`src/rtl/seg7_pkg.sv`:
```
// Shared constants for the seven-segment capture path.
// Patterns are active-low, bit0=a .. bit6=g.
package seg7_pkg;

  localparam logic [6:0] SEG_0 = 7'h40;
  localparam logic [6:0] SEG_1 = 7'h79;
  localparam logic [6:0] SEG_2 = 7'h24;
  localparam logic [6:0] SEG_3 = 7'h30;
  localparam logic [6:0] SEG_4 = 7'h19;
  localparam logic [6:0] SEG_5 = 7'h12;
  localparam logic [6:0] SEG_6 = 7'h02;
  localparam logic [6:0] SEG_7 = 7'h78;
  localparam logic [6:0] SEG_8 = 7'h00;
  localparam logic [6:0] SEG_9 = 7'h18;
  localparam logic [6:0] SEG_A = 7'h08;
  localparam logic [6:0] SEG_B = 7'h03;
  localparam logic [6:0] SEG_C = 7'h46;
  localparam logic [6:0] SEG_D = 7'h21;
  localparam logic [6:0] SEG_E = 7'h06;
  localparam logic [6:0] SEG_F = 7'h0E;

  localparam logic [6:0] SEG_BLANK = 7'h7F;

endpackage

```
`src/rtl/seg7_to_hex.sv`:
```
// Inverse seven-segment decode.
// Unknown patterns give hex 0 with o_invalid set.
module seg7_to_hex
  import seg7_pkg::*;
(
  input  logic [6:0] i_seg7,
  output logic [3:0] o_hex,
  output logic       o_invalid
);

  always_comb begin
    o_hex     = 4'h0;
    o_invalid = 1'b0;
    unique case (i_seg7)
      SEG_0:   o_hex = 4'h0;
      SEG_1:   o_hex = 4'h1;
      SEG_2:   o_hex = 4'h2;
      SEG_3:   o_hex = 4'h3;
      SEG_4:   o_hex = 4'h4;
      SEG_5:   o_hex = 4'h5;
      SEG_6:   o_hex = 4'h6;
      SEG_7:   o_hex = 4'h7;
      SEG_8:   o_hex = 4'h8;
      SEG_9:   o_hex = 4'h9;
      SEG_A:   o_hex = 4'hA;
      SEG_B:   o_hex = 4'hB;
      SEG_C:   o_hex = 4'hC;
      SEG_D:   o_hex = 4'hD;
      SEG_E:   o_hex = 4'hE;
      SEG_F:   o_hex = 4'hF;
      default: o_invalid = 1'b1;
    endcase
  end

endmodule

```
`src/rtl/seg7_scan_capture.sv`:
```
// Samples a multiplexed 7-seg bus, captures each stable digit
// and publishes a whole frame once every digit has been seen.
module seg7_scan_capture #(
  parameter int DIGITS        = 4,
  parameter int STABLE_CYCLES = 4,
  parameter int CNT_W         = 4
) (
  input  logic                  clk,
  input  logic                  rst,
  input  logic [6:0]            seg7_in,
  input  logic [DIGITS-1:0]     dig_sel,
  output logic [4*DIGITS-1:0]   hex_out,
  output logic                  valid,
  output logic                  err
);

  import seg7_pkg::*;

  localparam int SW = DIGITS + 7;
  localparam logic [SW-1:0] S_RST = {{DIGITS{1'b1}}, SEG_BLANK};
  localparam logic [CNT_W-1:0] CNT_MAX = CNT_W'(STABLE_CYCLES - 1);
  localparam logic [CNT_W-1:0] CNT_ARM = CNT_W'(STABLE_CYCLES - 2);

  logic [SW-1:0]         r_s_q;
  logic [SW-1:0]         r_s_prev;
  logic [CNT_W-1:0]      r_cnt;
  logic [DIGITS-1:0]     r_captured;
  logic                  r_err_pend;
  logic [4*DIGITS-1:0]   r_slots;
  logic [4*DIGITS-1:0]   r_hex;
  logic                  r_valid;
  logic                  r_err;

  logic [DIGITS-1:0]     w_sel;
  logic [6:0]            w_seg;
  logic                  w_same;
  logic                  w_digit;
  logic                  w_cap;
  logic [DIGITS-1:0]     w_cap_vec;
  logic [3:0]            w_hex;
  logic                  w_inv;
  logic                  w_cap_err;
  logic                  w_done;
  logic [4*DIGITS-1:0]   w_slots_nxt;

  assign w_sel   = r_s_q[SW-1:7];
  assign w_seg   = r_s_q[6:0];
  assign w_same  = (r_s_q == r_s_prev);
  assign w_digit = $onehot(~w_sel);

  // Capture only on the edge the counter reaches its final value,
  // so a held pattern is taken exactly once.
  assign w_cap     = w_same && (r_cnt == CNT_ARM) && w_digit;
  assign w_cap_vec = w_cap ? ~w_sel : '0;
  assign w_cap_err = w_cap && w_inv;
  assign w_done    = w_cap && (&(r_captured | w_cap_vec));

  seg7_to_hex u_dec (
    .i_seg7    (w_seg),
    .o_hex     (w_hex),
    .o_invalid (w_inv)
  );

  always_comb begin
    w_slots_nxt = r_slots;
    for (int i = 0; i < DIGITS; i++) begin
      if (w_cap_vec[i] && !w_inv) begin
        w_slots_nxt[4*i +: 4] = w_hex;
      end
    end
  end

  always_ff @(posedge clk) begin
    if (rst) begin
      r_s_q      <= S_RST;
      r_s_prev   <= S_RST;
      r_cnt      <= '0;
      r_captured <= '0;
      r_err_pend <= 1'b0;
      r_slots    <= '0;
      r_hex      <= '0;
      r_valid    <= 1'b0;
      r_err      <= 1'b0;
    end else begin
      r_s_q    <= {dig_sel, seg7_in};
      r_s_prev <= r_s_q;
      if (!w_same) begin
        r_cnt <= '0;
      end else if (r_cnt < CNT_MAX) begin
        r_cnt <= r_cnt + CNT_W'(1);
      end
      r_slots <= w_slots_nxt;
      r_valid <= 1'b0;
      if (w_done) begin
        r_hex      <= w_slots_nxt;
        r_err      <= r_err_pend | w_cap_err;
        r_valid    <= 1'b1;
        r_captured <= '0;
        r_err_pend <= 1'b0;
      end else begin
        r_captured <= r_captured | w_cap_vec;
        if (w_cap_err) begin
          r_err_pend <= 1'b1;
        end
      end
    end
  end

  assign hex_out = r_hex;
  assign valid   = r_valid;
  assign err     = r_err;

endmodule
```
`config.mk`:
```
export PLATFORM = ihp-sg13g2
export DESIGN_NAME = seg7_scan_capture
export DESIGN_NICKNAME = d
export VERILOG_FILES = /design/src/rtl/seg7_pkg.sv /design/src/rtl/seg7_to_hex.sv /design/src/rtl/seg7_scan_capture.sv
export SDC_FILE = /design/constraint.sdc
export NUM_CORES = 1
export LEC_CHECK = 0
export ABC_AREA = 1
export ABC_CLOCK_PERIOD_IN_PS = 3400
export BUFFER_PORTS_ARGS = -buffer_cell sg13g2_buf_2
export CORE_MARGIN = 18
export CORE_UTILIZATION = 30
export CTS_CLUSTER_SIZE = 4
export DETAILED_ROUTE_END_ITERATION = 16
export PLACE_DENSITY = 0.57
export REMOVE_ABC_BUFFERS = 1
export SETUP_SLACK_MARGIN = 0.5
export SLEW_MARGIN = 10
export SYNTH_ARGS = -nofsm -noshare
export SYNTH_HDL_FRONTEND = slang
export SYNTH_SLANG_ARGS = --single-unit
```
`constraint.sdc`:
```
create_clock -name clk -period 3.4 [get_ports clk]
set_input_delay 0.68 -clock clk [delete_from_list [all_inputs] [get_ports clk]]
set_output_delay 0.68 -clock clk [all_outputs]
set_load 0.01 [all_outputs]
```
After elaboration in Yosys (flattened, before gate mapping). Cells that the tools add are included.

$add $sub $neg: 4. Order comparisons: 1. Eq/ne operators: 18. Multiplexer cells: 8. Bitwise gates (word level): 4. Reductions and logical operators: 13.

Operators with widths (count): $pmux 4 s15 (1); $eq 7x7->1 const B (4); $eq 7x5->1 const B (3); $eq 7x6->1 const B (3); $mux 4 (5); $reduce_or 16->1 (1); $eq 7x2->1 const B (2); $eq 7x4->1 const B (2); $eq 11x11->1 (1); $logic_and 1x1->1 (8); $eq 7x3->1 const B (1); $logic_not 7->1 (1); $add 1x1->2 (2); $add 4x1->4 const B (1); $eq 4x2->1 const B (1); $lt 4x2->1 const B (1); $not 4->4 (1); $or 4x4->4 (1); $reduce_and 4->1 (1); $reduce_or 2->1 (2); $add 2x2->3 (1); $eq 3x1->1 const B (1); $mux 1 (2); $not 1->1 (1); $or 1x1->1 (1).

Bits in registers: 65. Input bits: 13. Word-level logic and storage cells: 57.

Longest topological paths before layout. Gate-level depths: netlist (run 1).

Depth after elaboration: 10. Mapped depth: 14. Mapped depth without buffers: 13.

Modules after synthesis. A second synthesis (run 1) with hierarchy kept.

Cell total of the unflattened synthesis: 359. Area total of the unflattened synthesis: 5762.5 µm².

By module, submodules not included: seg7_scan_capture (times used 1, cells each 291, area an instance 5196.4 µm², seq. area each 3184.3 µm²); seg7_to_hex (times used 1, cells each 68, area an instance 566.1 µm², seq. area each 0.0 µm²).

Worst setup path before layout (run 1). Ideal clock, no wire load.

Path type: input -> register. From: input port rst. To: register r_s_q[0]. Arrival time: 1.266 ns. Setup slack: 2.010 ns. Stages on the path: 5. Buffers on the path: 3. Cells stage by stage: buf_1 > inv_1 > buf_1 > buf_1 > nand2b_1.

RTL lines: from (decl) (RTL line seg7_scan_capture.sv:9) `input logic rst,`; to (signal assigned) (RTL line seg7_scan_capture.sv:85) `r_s_q <= {dig_sel, seg7_in};`; to (decl) (RTL line seg7_scan_capture.sv:24) `logic [SW-1:0] r_s_q;`.

No word-level cell between the ends.

Worst setup path in the final report (run 1).
From: register r_s_q[0]. To: register r_hex[13] (netlist: hex_out[13]).

Longest elaborated chain between the ends: 7. Elaborated cells on any way between the ends: 27.

Ends and longest elaborated chain: $eq 11x11->1 (RTL line seg7_scan_capture.sv:48) `assign w_same = (r_s_q == r_s_prev);`; $logic_and 1x1->1 (2 in a row) (RTL line seg7_scan_capture.sv:53) `assign w_cap = w_same && (r_cnt == CNT_ARM) && w_digit;`; $mux 4 (RTL line seg7_scan_capture.sv:54) `assign w_cap_vec = w_cap ? ~w_sel : '0;`; $or 4x4->4 (RTL line seg7_scan_capture.sv:56) `assign w_done = w_cap && (&(r_captured | w_cap_vec));`; $reduce_and 4->1 (RTL line seg7_scan_capture.sv:56); $logic_and 1x1->1 (RTL line seg7_scan_capture.sv:56); to (signal assigned) (RTL line seg7_scan_capture.sv:95) `r_hex <= w_slots_nxt;`; to (decl) (RTL line seg7_scan_capture.sv:30) `logic [4*DIGITS-1:0] r_hex;`.

Several ways; a longest one is shown, not always the timed one. A chain may end at the register's enable or synchronous reset.

==> summary.md, run 1 <==
| Metric | Value |
|---|---|
| Outcome | complete, but fails checks |
| Violated checks | fanout limit |
| Fraction of layout cells with a size suffix above 1 | 11.9% |
| Total iterations of the first detailed-routing run | 4 |
| Syn avg cell area | approximately 16 um2 |
| Count of state elements after synthesis | 65 |
| Clock skew | 0.00258 ns |
| Max Freq | 548 MHz |
| Final Hold Vio Count | 0 |
| Post-layout nets | 487 |
| Horiz. Die Dim | 173 um |
| Effective utilization at floorplan | 30.4% |
| Die boundary height | about 170 um |
| Post-synth top area cell | sg13g2_dfrbpq_1 |
| Number of distinct library cell variants in the gate-level netlist after synthesis | 22 |
| Setup TNS | 0 ns |
| Wire length of the first global-routing pass | 15.9 mm |
| Post-synthesis instance area | around 0.0057 mm2 |
| Worst-case hold slack | 0.292 ns |
| Number of antenna violations at the first check in global routing | 0 |
| Seq/Total Area, Yosys | a little under three fifths |
| Clock tree from TritonCTS | built |
| Peak supply drop | 0.00258 V |
| Worst rel slew slack | 84.0% |
| Crit path required time | 3.62 ns |
| Maximum count of clock buffers along a single path | 2 |
| Remaining Overflow, GRT | 0 |
| Post-synth top area share | 56.4% |
| Number of antenna repair diodes | 0 |
| Kind of critical path | flop to flop |
| Relative contribution of the clock network to total power | 35.8% |
| Critical path data arrival time | about 2 ns |
| Worst setup SP type | flop |
| Aggregate routed wire length | 9.55 mm |
| Worst-path maximum fanout | 8 |
| Initial drt markers | 88 |
| HPWL after detailed placement | 7.30 mm |
| Global-route usage over all layers | under 10% |
| DR vias | 2474 |
| Final Max Tran Viols | 0 |
| Setup slack on the worst flop-to-flop path | 1.58 ns |
| Detail Route Antenna Nets | 0 |
| Clock Sink Count | 65 |
| Synth top area cells | sg13g2_dfrbpq_1 56%, sg13g2_nand2_1 12%, sg13g2_nand3_1 10%, sg13g2_a21oi_1 3.2%, sg13g2_nor2_1 3.1% |
| Max-cap violation count | 0 |
| Ports placed on the boundary | 31 |
| Ratio of final minimum period to clock period | 53.7% |
| Maximum single-stage delay on the critical path | between 0.2 and 0.25 ns |
| Dominant combinational cell family by area after synthesis | simple AND/OR/NAND/NOR gates |
| Fillers | 1250 |
| Gp weighted congestion | 0.471 |
| Clock Pin Slew Worst Setup and Hold Paths | 0.03 ns |
| Num tapcells | 0 |
| Internal power | 1410 uW |
| Max-fanout violation count | 1 |
| Tmin final | 1.82 ns |
| Combinational group share of total power | 3.1% |
| Drc violations | 0 |
| Die Footprint | 0.0300 mm2 |
| Per-cell routed wire length | 19.6 um |
| Vias in the first global route | about 2600 |
| Leakage power figure | 0.754 uW |
| Number of clock buffers inserted by TritonCTS | 17 |
| Signed area change from the synthesized netlist to the final layout | 21.4% |
| Placeable core region | 0.0186 mm2 |
| Synth warnings | 1 |
| Simple-gate area share of the yosys netlist | 32.0% |
| Critical path endpoint category | flop |
| Cell Chain, Critical Path | xnor2_1 -> nand2_1 -> nor2_2 -> nand3_1 -> nor3_2 -> nor2_2 -> nor3_2 -> buf_1 -> buf_1 -> nand3_1 -> nand2_1 |
| Clock latency on the worst-skew pair | 0.34 ns |
| Tightest Hold Check Type | flop to flop |
| Post-detailed-route via-to-cell ratio | 5.08 |
| Power density of the placed cells | 245 mW/mm2 |
| Total setup buffers inserted after CTS | 0 |
| Share of cell area taken by muxes after synthesis | 0% |
| Clock tree root driver cell | sg13g2_buf_4 |
| Total of endpoints with negative setup slack in the final report | 0 |
| Port bufs | 30 |
| Worst Max-Slew Pin Slew | 0.402 ns |
| Synthesized-area fraction occupied by ao, oa, aoi and oai cells | 3.69% |
| Switching portion of total power | 16.3% |
| H-Tree Level Count | 4 |
| Post-synthesis share of cell area spent on xor and xnor gates | 3.34% |
| Part of the power in registers | between 60% and 70% |
| Setup repair after global routing missed its margin | no |
| Net Switching | 274 uW |
| CP max stage cell | sg13g2_dfrbpq_1 |
| Number of buffers inserted for hold repair after clock tree synthesis | 0 |
| Total of cells resized after clock tree synthesis | 0 |
| Largest net degree at the start of global routing | 17 |
| FP Rows | 36 |
| Synthesized netlist cell count | between 300 and 400 |
[cells in the final DEF, fill, tap and decap left out]
cell type        count
sg13g2_nor2_2        4
sg13g2_nor2_1       24
sg13g2_buf_1        17
sg13g2_xnor2_1      10
sg13g2_nor2b_1       7
sg13g2_nand2_1      90
sg13g2_nand2_2       3
sg13g2_a21oi_1      20
sg13g2_nand3_1      62
sg13g2_buf_8        16
sg13g2_nor3_2        3
sg13g2_inv_2         1
sg13g2_nor3_1        8
sg13g2_buf_4         1
sg13g2_xor2_1        3
sg13g2_nand2b_1     16
sg13g2_dfrbpq_1     65
sg13g2_o21ai_1       3
sg13g2_inv_1        38
sg13g2_buf_2        30
sg13g2_or2_1         1
sg13g2_tiehi        65
[per-layer routing]
layer / vias up / GRT usage, % / routed length [um]
Metal2: 1057 / 12.2 / 5300
Metal1: 1388 / - / -
Metal4: 0 / 0 / 129
Metal3: 29 / 7.19 / 4110
Metal5: - / 0 / 0
[state kept, by name (all words and copies together) (netlist names)]
register / flops
r_captured: 4
hex_out: 16
r_err_pend: 1
err: 1
r_s_prev: 11
r_cnt: 4
r_s_q: 11
valid: 1
r_slots: 16
[through the flow]
stage               utilization [%]  cell area (um2)  power [uW]  worst slack [ns]  std cells
finish                         36.9             6860        1680              1.58        487
floorplan                         -             5990        1070              1.75        408
global placement               34.3             6390        1090              1.59        455
CTS                            36.9             6860        1700              1.57        487
detailed placement             34.3             6390        1090              1.58        455
global route                   36.9             6860        1750              1.34        487
[path summary, 6_finish.rpt]
kind | to | startpoint | depth (start not counted)
setup / recovery | hex_out[13]$_SDFFE_PP0P_ | r_s_q[0]$_SDFF_PP1_ | 11
hold / removal | hex_out[3]$_SDFFE_PP0P_ | hex_out[3]$_SDFFE_PP0P_ | 2
setup reg to reg | hex_out[13]$_SDFFE_PP0P_ | r_s_q[0]$_SDFF_PP1_ | 11
hold reg to reg | hex_out[3]$_SDFFE_PP0P_ | hex_out[3]$_SDFFE_PP0P_ | 2
[cells by family (layout without fill, tap and decap cells)]
logic type	count (synthesis)	after routing
buffers and inverters	36	103
other	1	65
XOR/XNOR	13	13
flip-flops	65	65
AND/OR/NAND/NOR	218	218
AO/OA/AOI/OAI	23	23
[synthesized netlist by cell type (all sizes together)]
library cell   n
xor2           3
or2            1
tiehi          1
nand3         62
nand2b        16
nor2b          7
xnor2         10
a21oi         20
nand2         93
nor2          28
nor3          11
buf           12
o21ai          3
inv           24
dfrbpq        65
[area by class of cell]
| class | count | area, um2 | share of cell area, % |
|---|---|---|---|
| Clock buffer | 17 | 392 | 5.71 |
| Clock inverter | 15 | 81.6 | 1.19 |
| Inverter | 24 | 132 | 1.93 |
| Multi-Input combinational cell | 254 | 2200 | 32.1 |
| Sequential cell | 65 | 3180 | 46.4 |
| Tie cell | 65 | 472 | 6.88 |
| Timing Repair Buffer | 47 | 396 | 5.77 |
[critical path: cells and delay by family, from the launching register on]
kind	cells	cell delay (ns)
AND/OR/NAND/NOR	8	0.99
buffers and inverters	2	0.36
flip-flops	1	0.24
XOR/XNOR	1	0.12
[power by group through the flow]
stage | clock network, uW | registers [uW] | logic, uW
after floorplan | 0 | 1040 | 34.7
after global placement | 0 | 1040 | 50.3
after detailed placement | 0 | 1040 | 50.6
after CTS | 619 | 1030 | 50.9
after global routing | 656 | 1030 | 59.8
final | 603 | 1030 | 51.4
(Power assumes the default switching activity.)
==> run 2: changes to the inputs <==
- ABC_CLOCK_PERIOD_IN_PS: 3400 -> 1770
- clock period: 3.4 -> 1.77 ns (I/O delays scaled with it)
==> summary.md, run 2 (synthesized netlist as in run 1, its figures left out) <==
| Metric | Value |
|---|---|
| Combinational group share of total power | 3.8% |
| Worst setup SP type | flop |
| Clock tree from TritonCTS | built |
| Tmin final | about 1.5 ns |
| Hold Path Depth | 2 |
| Ratio of final minimum period to clock period | about 83% |
| Clock Sink Count | 65 |
| Number of antenna violations at the first check in global routing | 0 |
| Logic depth of the worst path, buffers included | 14 |
| Total iterations of the first detailed-routing run | 4 |
| H-Tree Level Count | 4 |
| Placeable core region | 0.0186 mm2 |
| FP Rows | 36 |
| Number of buffers inserted for hold repair after clock tree synthesis | 0 |
| Net Switching | 519 uW |
| Wire length of the first global-routing pass | between 15 and 20 mm |
| Clock tree root driver cell | sg13g2_buf_4 |
| Critical path data arrival time | 1.69 ns |
| Violated checks | fanout limit |
| Part of the power in registers | 61.1% |
| Max Freq | 677 MHz |
| Initial drt markers | 146 |
| Power density of the placed cells | about 430 mW/mm2 |
| Per-cell routed wire length | 18.9 um |
| Final Hold Vio Count | 0 |
| Number of antenna repair diodes | 0 |
| Die Footprint | 0.0300 mm2 |
| Cell Chain, Critical Path | buf_1 -> nor2_2 -> nand3_1 -> nand2_1 -> nand2_2 -> nand2_2 -> nor2_2 -> nand3_1 -> buf_4 -> buf_2 -> nand3_1 -> nand2_1 -> nand3_1 -> nand2_1 |
| Routed wire length on Metal4 | 355 um |
| Max-cap violation count | 0 |
| Internal power | between 2000 and 3000 uW |
| Number of clock buffers inserted by TritonCTS | 17 |
| Tightest Hold Check Type | input port to flop |
| Total of endpoints with negative setup slack in the final report | 0 |
| Layout Utilization | 40.8% |
| DR vias | 2770 |
| Horiz. Die Dim | 173 um |
| Metal2 WL | 5.69 mm |
| Largest net degree at the start of global routing | 17 |
| Num tapcells | 0 |
| Metal3 Routed Length | between 4 and 5 mm |
| Global-route usage over all layers | under 10% |
| Fraction of layout cells with a size suffix above 1 | 25.6% |
| Setup repair after global routing missed its margin | yes |
| Port bufs | 30 |
| Relative contribution of the clock network to total power | 35.1% |
| Peak supply drop | 0.00530 V |
| Outcome | complete, but fails checks |
| Maximum count of clock buffers along a single path | 2 |
| Die boundary height | ~170 um |
| Clock latency on the worst-skew pair | 0.33 ns |
| Clock skew | 0.00504 ns |
| Critical path endpoint category | flop |
| Setup TNS | 0 ns |
| Signed area change from the synthesized netlist to the final layout | 34.6% |
| Post-detailed-route via-to-cell ratio | 5.06 |
| HPWL after detailed placement | around 7.3 mm |
| Crit path required time | 1.98 ns |
| Most frequent cells in the layout | 65 x sg13g2_nand2_1, 65 x sg13g2_tiehi, 62 x sg13g2_nand3_1 |
| Buffer and inverter count on the worst path | 3 |
| Highest layer used for signal routing | Metal5 |
| Worst rel slew slack | 90.0% |
| Detail Route Antenna Nets | 0 |
| Gp weighted congestion | between 0.4 and 0.5 |
| Vias in the first global route | ~2800 |
| Final Max Tran Viols | 0 |
| Effective utilization at floorplan | just over 30% |
| Drc violations | 0 |
| Ports placed on the boundary | 31 |
| Max-fanout violation count | 1 |
| Largest delay share family, worst path | simple AND/OR/NAND/NOR gates |
| Cell repeated most along the worst path | sg13g2_nand3_1 |
| Worst-path maximum fanout | 7 |
| Final worst slack | 0.292 ns |
| Switching portion of total power | 16.0% |
| Leakage power figure | about 0.7 uW |
| Post-layout nets | 547 |
| Kind of critical path | flop to flop |
| Maximum single-stage delay on the critical path | 0.20 ns |
| Aggregate routed wire length | 10.4 mm |
| Remaining Overflow, GRT | 0 |
| Clock Pin Slew Worst Setup and Hold Paths | approximately 0.030 ns |
| CP max stage cell | sg13g2_dfrbpq_2 |
| R2R depth | 14 |
| Worst Max-Slew Pin Slew | ~0.25 ns |
| Post-placement worst setup slack | 0.129 ns |
==> run 2: worst reg2reg max path: stages (launching register included) <==
cell	delay [ns]
sg13g2_dfrbpq_2	0.20
sg13g2_buf_1	0.08
sg13g2_nor2_2	0.12
sg13g2_nand3_1	0.11
sg13g2_nand2_1	0.07
sg13g2_nand2_2	0.07
sg13g2_nand2_2	0.05
sg13g2_nor2_2	0.04
sg13g2_nand3_1	0.09
sg13g2_buf_4	0.14
sg13g2_buf_2	0.08
sg13g2_nand3_1	0.12
sg13g2_nand2_1	0.07
sg13g2_nand3_1	0.08
sg13g2_nand2_1	0.05
==> run 2: final timing paths <==
check	slack [ns]	from	to
min	0.18	seg7_in[4]	r_s_q[4]$_SDFF_PP1_
min reg2reg	0.29	hex_out[10]$_SDFFE_PP0P_	hex_out[10]$_SDFFE_PP0P_
max reg2reg	0.29	r_s_q[3]$_SDFF_PP1_	hex_out[0]$_SDFFE_PP0P_
max	0.29	r_s_q[3]$_SDFF_PP1_	hex_out[0]$_SDFFE_PP0P_
==> run 2: stage by stage <==
step	power [uW]	cells	hold slack, ns	area (um2)
finish	3240	547	0.180	7600
CTS	3260	534	0.159	7350
global route	3360	547	0.144	7600
global placement	2090	458	0.284	6410
detailed placement	2090	458	0.284	6410
floorplan	2060	408	0.274	5990
==> run 2: final cells by class <==
cell class                 count  area, um2
fill                        1185      11000
timing repair buffer         107        918
multi-input combinational    254       2390
tie                           65        472
clock buffer                  17        392
clock inverter                15       81.6
sequential                    65       3200
inverter                      24        151
==> run 2: power by group through the flow <==
stage	clock network, uW	logic, uW	registers (uW)
global placement	0	96.3	2000
floorplan	0	66.7	1990
CTS	1170	112	1980
detailed placement	0	96.9	2000
finish	1140	125	1980
global route	1230	141	1980
==> run 2: layer usage <==
layer   vias up  global-route usage [%]
Metal5        -                       0
Metal4        2                  0.0599
Metal3       72                    7.38
Metal2     1190                    12.9
Metal1     1506                       -
==> run 2: repair_timing <==
item / CTS / global route
setup buffers: 44 / 13
gates resized for setup: 45 / 42
endpoints found under the hold margin: 0 / 0
pin swaps: 42 / 31
endpoints found under the setup margin: 39 / 39
==> run 3: changes to the inputs <==
- ABC_AREA: 1 -> 0
- ABC_CLOCK_PERIOD_IN_PS: 1770 -> 1400
- clock period: 1.77 -> 1.4 ns (I/O delays scaled with it)
==> summary.md, run 3 <==
| Metric | Value |
|---|---|
| Post-synth top area share | 55.3% |
| Worst r2r dst | hex_out[12]$_SDFFE_PP0P_ |
| Source of the worst register-to-register timing path | r_s_q[0]$_SDFF_PP1_ |
| Number of clock buffers inserted by TritonCTS | 17 |
| Non-filler cells in the finished layout | 570 |
| End point of the worst hold path | r_s_q[10]$_SDFF_PP1_ |
| Drc violations | 0 |
| Signed area change from the synthesized netlist to the final layout | 41.5% |
| Syn avg cell area | 17.6 um2 |
| Most common cell after layout, fill and taps aside | sg13g2_buf_1 |
| Worst min-delay path startpoint | dig_sel[3] |
| Setup TNS | -3.76 ns |
| Setup slack on the worst flop-to-flop path | -0.15 ns |
| Final worst slack | -0.147 ns |
| Dpl cells | between 400 and 500 |
| Maximum count of clock buffers along a single path | 2 |
| Synthesized netlist cell count | 327 |
| CP max stage cell | sg13g2_dfrbpq_2 |
| Peak supply drop | 0.00578 V |
| Register area | between 0.003 and 0.004 mm2 |
| Tightest Hold Check Type | input port to flop |
| Power density of the placed cells | around 520 mW/mm2 |
| Fraction of layout cells with a size suffix above 1 | a little over a fifth |
| Post-layout nets | 570 |
| Clock skew | 0.0128 ns |
| Synth top area cells | sg13g2_dfrbpq_1 55%, sg13g2_and2_1 3.6%, sg13g2_a21o_1 3.5%, sg13g2_nand4_1 3.4%, sg13g2_o21ai_1 3.0% |
| Num tapcells | 0 |
| Crit path required time | between 1.5 and 2 ns |
| Effective utilization at floorplan | 30.6% |
| Max-cap violation count | 0 |
| Post-synth top area cell | sg13g2_dfrbpq_1 |
| Leakage power figure | 0.708 uW |
| Worst rel slew slack | 92.0% |
| Largest net degree at the start of global routing | 17 |
| Most frequent cell after synthesis | sg13g2_dfrbpq_1 |
| Net Switching | 706 uW |
| R2R depth | 11 |
| Main synth FF type | sg13g2_dfrbpq_1 |
| Gp weighted congestion | 0.472 |
| Per-cell routed wire length | 20.0 um |
| Critical path data arrival time | 1.77 ns |
| Fillers | 1170 |
| Post-placement worst setup slack | -0.253 ns |
| Die boundary height | 175 um |
| Area of the multi-input gates | 0.00234 mm2 |
| Ranking of synthesized cells by instance count | 65 x sg13g2_dfrbpq_1, 23 x sg13g2_and2_1, 23 x sg13g2_inv_1, 23 x sg13g2_nor2_1, 19 x sg13g2_o21ai_1 |
| Global-route usage over all layers | 5.36% |
| Remaining Overflow, GRT | 0 |
| Synth warnings | 1 |
| Ports placed on the boundary | 31 |
| Cell Area, Placed | 0.00702 mm2 |
| Cell repeated most along the worst path | sg13g2_buf_2 |
| Max-fanout violation count | 1 |
| Clock Pin Slew Worst Setup and Hold Paths | 0.03 ns |
| Final Max Tran Viols | 0 |
| Final standard cell area without fillers | 0.00814 mm2 |
| Total of endpoints with negative setup slack in the final report | 36 |
| Metal3 Routed Length | 4.88 mm |
| Worst Max-Slew Pin Slew | 0.201 ns |
| Hold Path Depth | 2 |
| Vias in the first global route | 2973 |
| Detail Route Antenna Nets | 0 |
| Horiz. Die Dim | 175 um |
| Number of distinct library cell variants in the gate-level netlist after synthesis | 33 |
| Die Footprint | about 0.03 mm2 |
| Port bufs | 30 |
| Metal2 WL | 6.27 mm |
| H-Tree Level Count | 4 |
| Worst-path maximum fanout | 5 |
| HPWL after detailed placement | roughly 8.5 mm |
| Number of antenna repair diodes | 0 |
| Synthesized-area fraction occupied by ao, oa, aoi and oai cells | 11.0% |
| Max Freq | roughly 650 MHz |
| Critical path endpoint category | flop |
| Worst setup SP type | flop |
| Share of cell area taken by muxes after synthesis | less than 1% |
| Ratio of final minimum period to clock period | 110% |
| DR vias | between 2000 and 3000 |
| Relative contribution of the clock network to total power | 34.7% |
| Number of antenna violations at the first check in global routing | 0 |
| Setup repair after global routing missed its margin | yes |
| Final Hold Vio Count | 0 |
| Kind of critical path | flop to flop |
| FP Rows | 36 |
| Post-detailed-route via-to-cell ratio | between 5 and 6 |
| Post-synthesis share of cell area spent on xor and xnor gates | 3.03% |
| Aggregate routed wire length | 11.4 mm |
| Most frequent cells in the layout | 105 x sg13g2_buf_1, 65 x sg13g2_tiehi, 54 x sg13g2_dfrbpq_1 |
| Internal power | around 3500 uW |
| Part of the power in registers | 59.7% |
| Dominant combinational cell family by area after synthesis | simple AND/OR/NAND/NOR gates |
| Initial drt markers | between 150 and 200 |
| Post-synthesis instance area | 0.00576 mm2 |
| Placeable core region | 0.0188 mm2 |
| Seq/Total Area, Yosys | between 50 and 60% |
| Clock tree root driver cell | sg13g2_buf_4 |
| Combinational group share of total power | 5.6% |
| Switching portion of total power | roughly 17% |
| Count of state elements after synthesis | 65 |
| Clock Sink Count | 65 |
| Simple-gate area share of the yosys netlist | roughly a quarter |
| Number of buffers inserted for hold repair after clock tree synthesis | 0 |
| Clock latency on the worst-skew pair | 0.34 ns |
| Tmin final | ~1.5 ns |
| Clock tree from TritonCTS | built |
| Wire length of the first global-routing pass | 18.5 mm |
| Routed wire length on Metal4 | about 250 um |
| Total iterations of the first detailed-routing run | 4 |
| Maximum single-stage delay on the critical path | 0.21 ns |
| Cell Chain, Critical Path | buf_2 -> xnor2_1 -> nand3_1 -> nor3_2 -> buf_2 -> nand3_1 -> buf_4 -> nor2_2 -> buf_2 -> a22oi_1 -> a21o_1 |
| Violated checks | fanout limit, setup timing |
| Outcome | complete, but fails checks |
## run 3: timing repair
action                     CTS  global route
setup endpoints to repair   60            61
setup buffers               28            13
pin swaps                   48            26
resized for setup           44            18
## run 3: power groups by stage
stage	logic, uW	registers (uW)	clock network [uW]
floorplan	92.4	2530	0
global placement	198	2520	0
detailed placement	200	2520	0
CTS	221	2500	1500
global route	263	2500	1580
finish	234	2500	1460
## run 3: logic make-up (layout without fill, tap and decap cells)
kind of cell,count (synthesis),after routing
simple gates,147,147
flops,65,65
compound gates,59,59
buf+inv,42,221
xor+xnor,12,12
other cells,1,65
mux,1,1
## run 3: worst max path at each step
stage                        start                       end
2_1_floorplan  r_s_q[3]$_SDFF_PP1_   hex_out[0]$_SDFFE_PP0P_
3_5_place_dp   r_s_q[2]$_SDFF_PP1_   hex_out[9]$_SDFFE_PP0P_
4_1_cts        r_s_q[2]$_SDFF_PP1_  hex_out[15]$_SDFFE_PP0P_
6_report       r_s_q[0]$_SDFF_PP1_  hex_out[12]$_SDFFE_PP0P_
3_3_place_gp   r_s_q[2]$_SDFF_PP1_   hex_out[0]$_SDFFE_PP0P_
5_1_grt        r_s_q[0]$_SDFF_PP1_    r_slots[15]$_SDFF_PP0_
## run 3: area by class of cell
cell class,instances,area share (%)
Timing Repair Buffer,165,18.6
Clock inverter,15,1.00
Tie cell,65,5.79
Inverter,24,1.65
Multi-Input combinational cell,219,28.7
Sequential cell,65,39.4
Clock buffer,17,4.81
## run 3: worst max-delay path, delay by kind of cell, from the launching register on
kind	cells	cell delay, ns
and+or+nand+nor	4	0.51
DFF	1	0.21
xor gates and xnor gates	1	0.10
AOI/OAI and AO/OA	2	0.19
buffers and inverters	4	0.44
## run 3: metrics by stage
| step | utilization (%) | power [uW] | hold WS (ns) |
|---|---|---|---|
| finish | 43.3 | 4190 | 0.110 |
| global route | 43.3 | 4350 | 0.0773 |
| detailed placement | 37.3 | 2720 | 0.275 |
| global placement | 37.3 | 2720 | 0.275 |
| floorplan | - | 2620 | 0.262 |
| CTS | 42.1 | 4220 | 0.0874 |
## run 3: per-layer routing
metal | vias up | GRT usage (%) | part of all wire, %
Metal1 | 1587 | - | -
Metal3 | 45 | 8.22 | 43
Metal5 | - | 0 | 0
Metal4 | 0 | 0 | 2.2
Metal2 | 1238 | 13.9 | 55
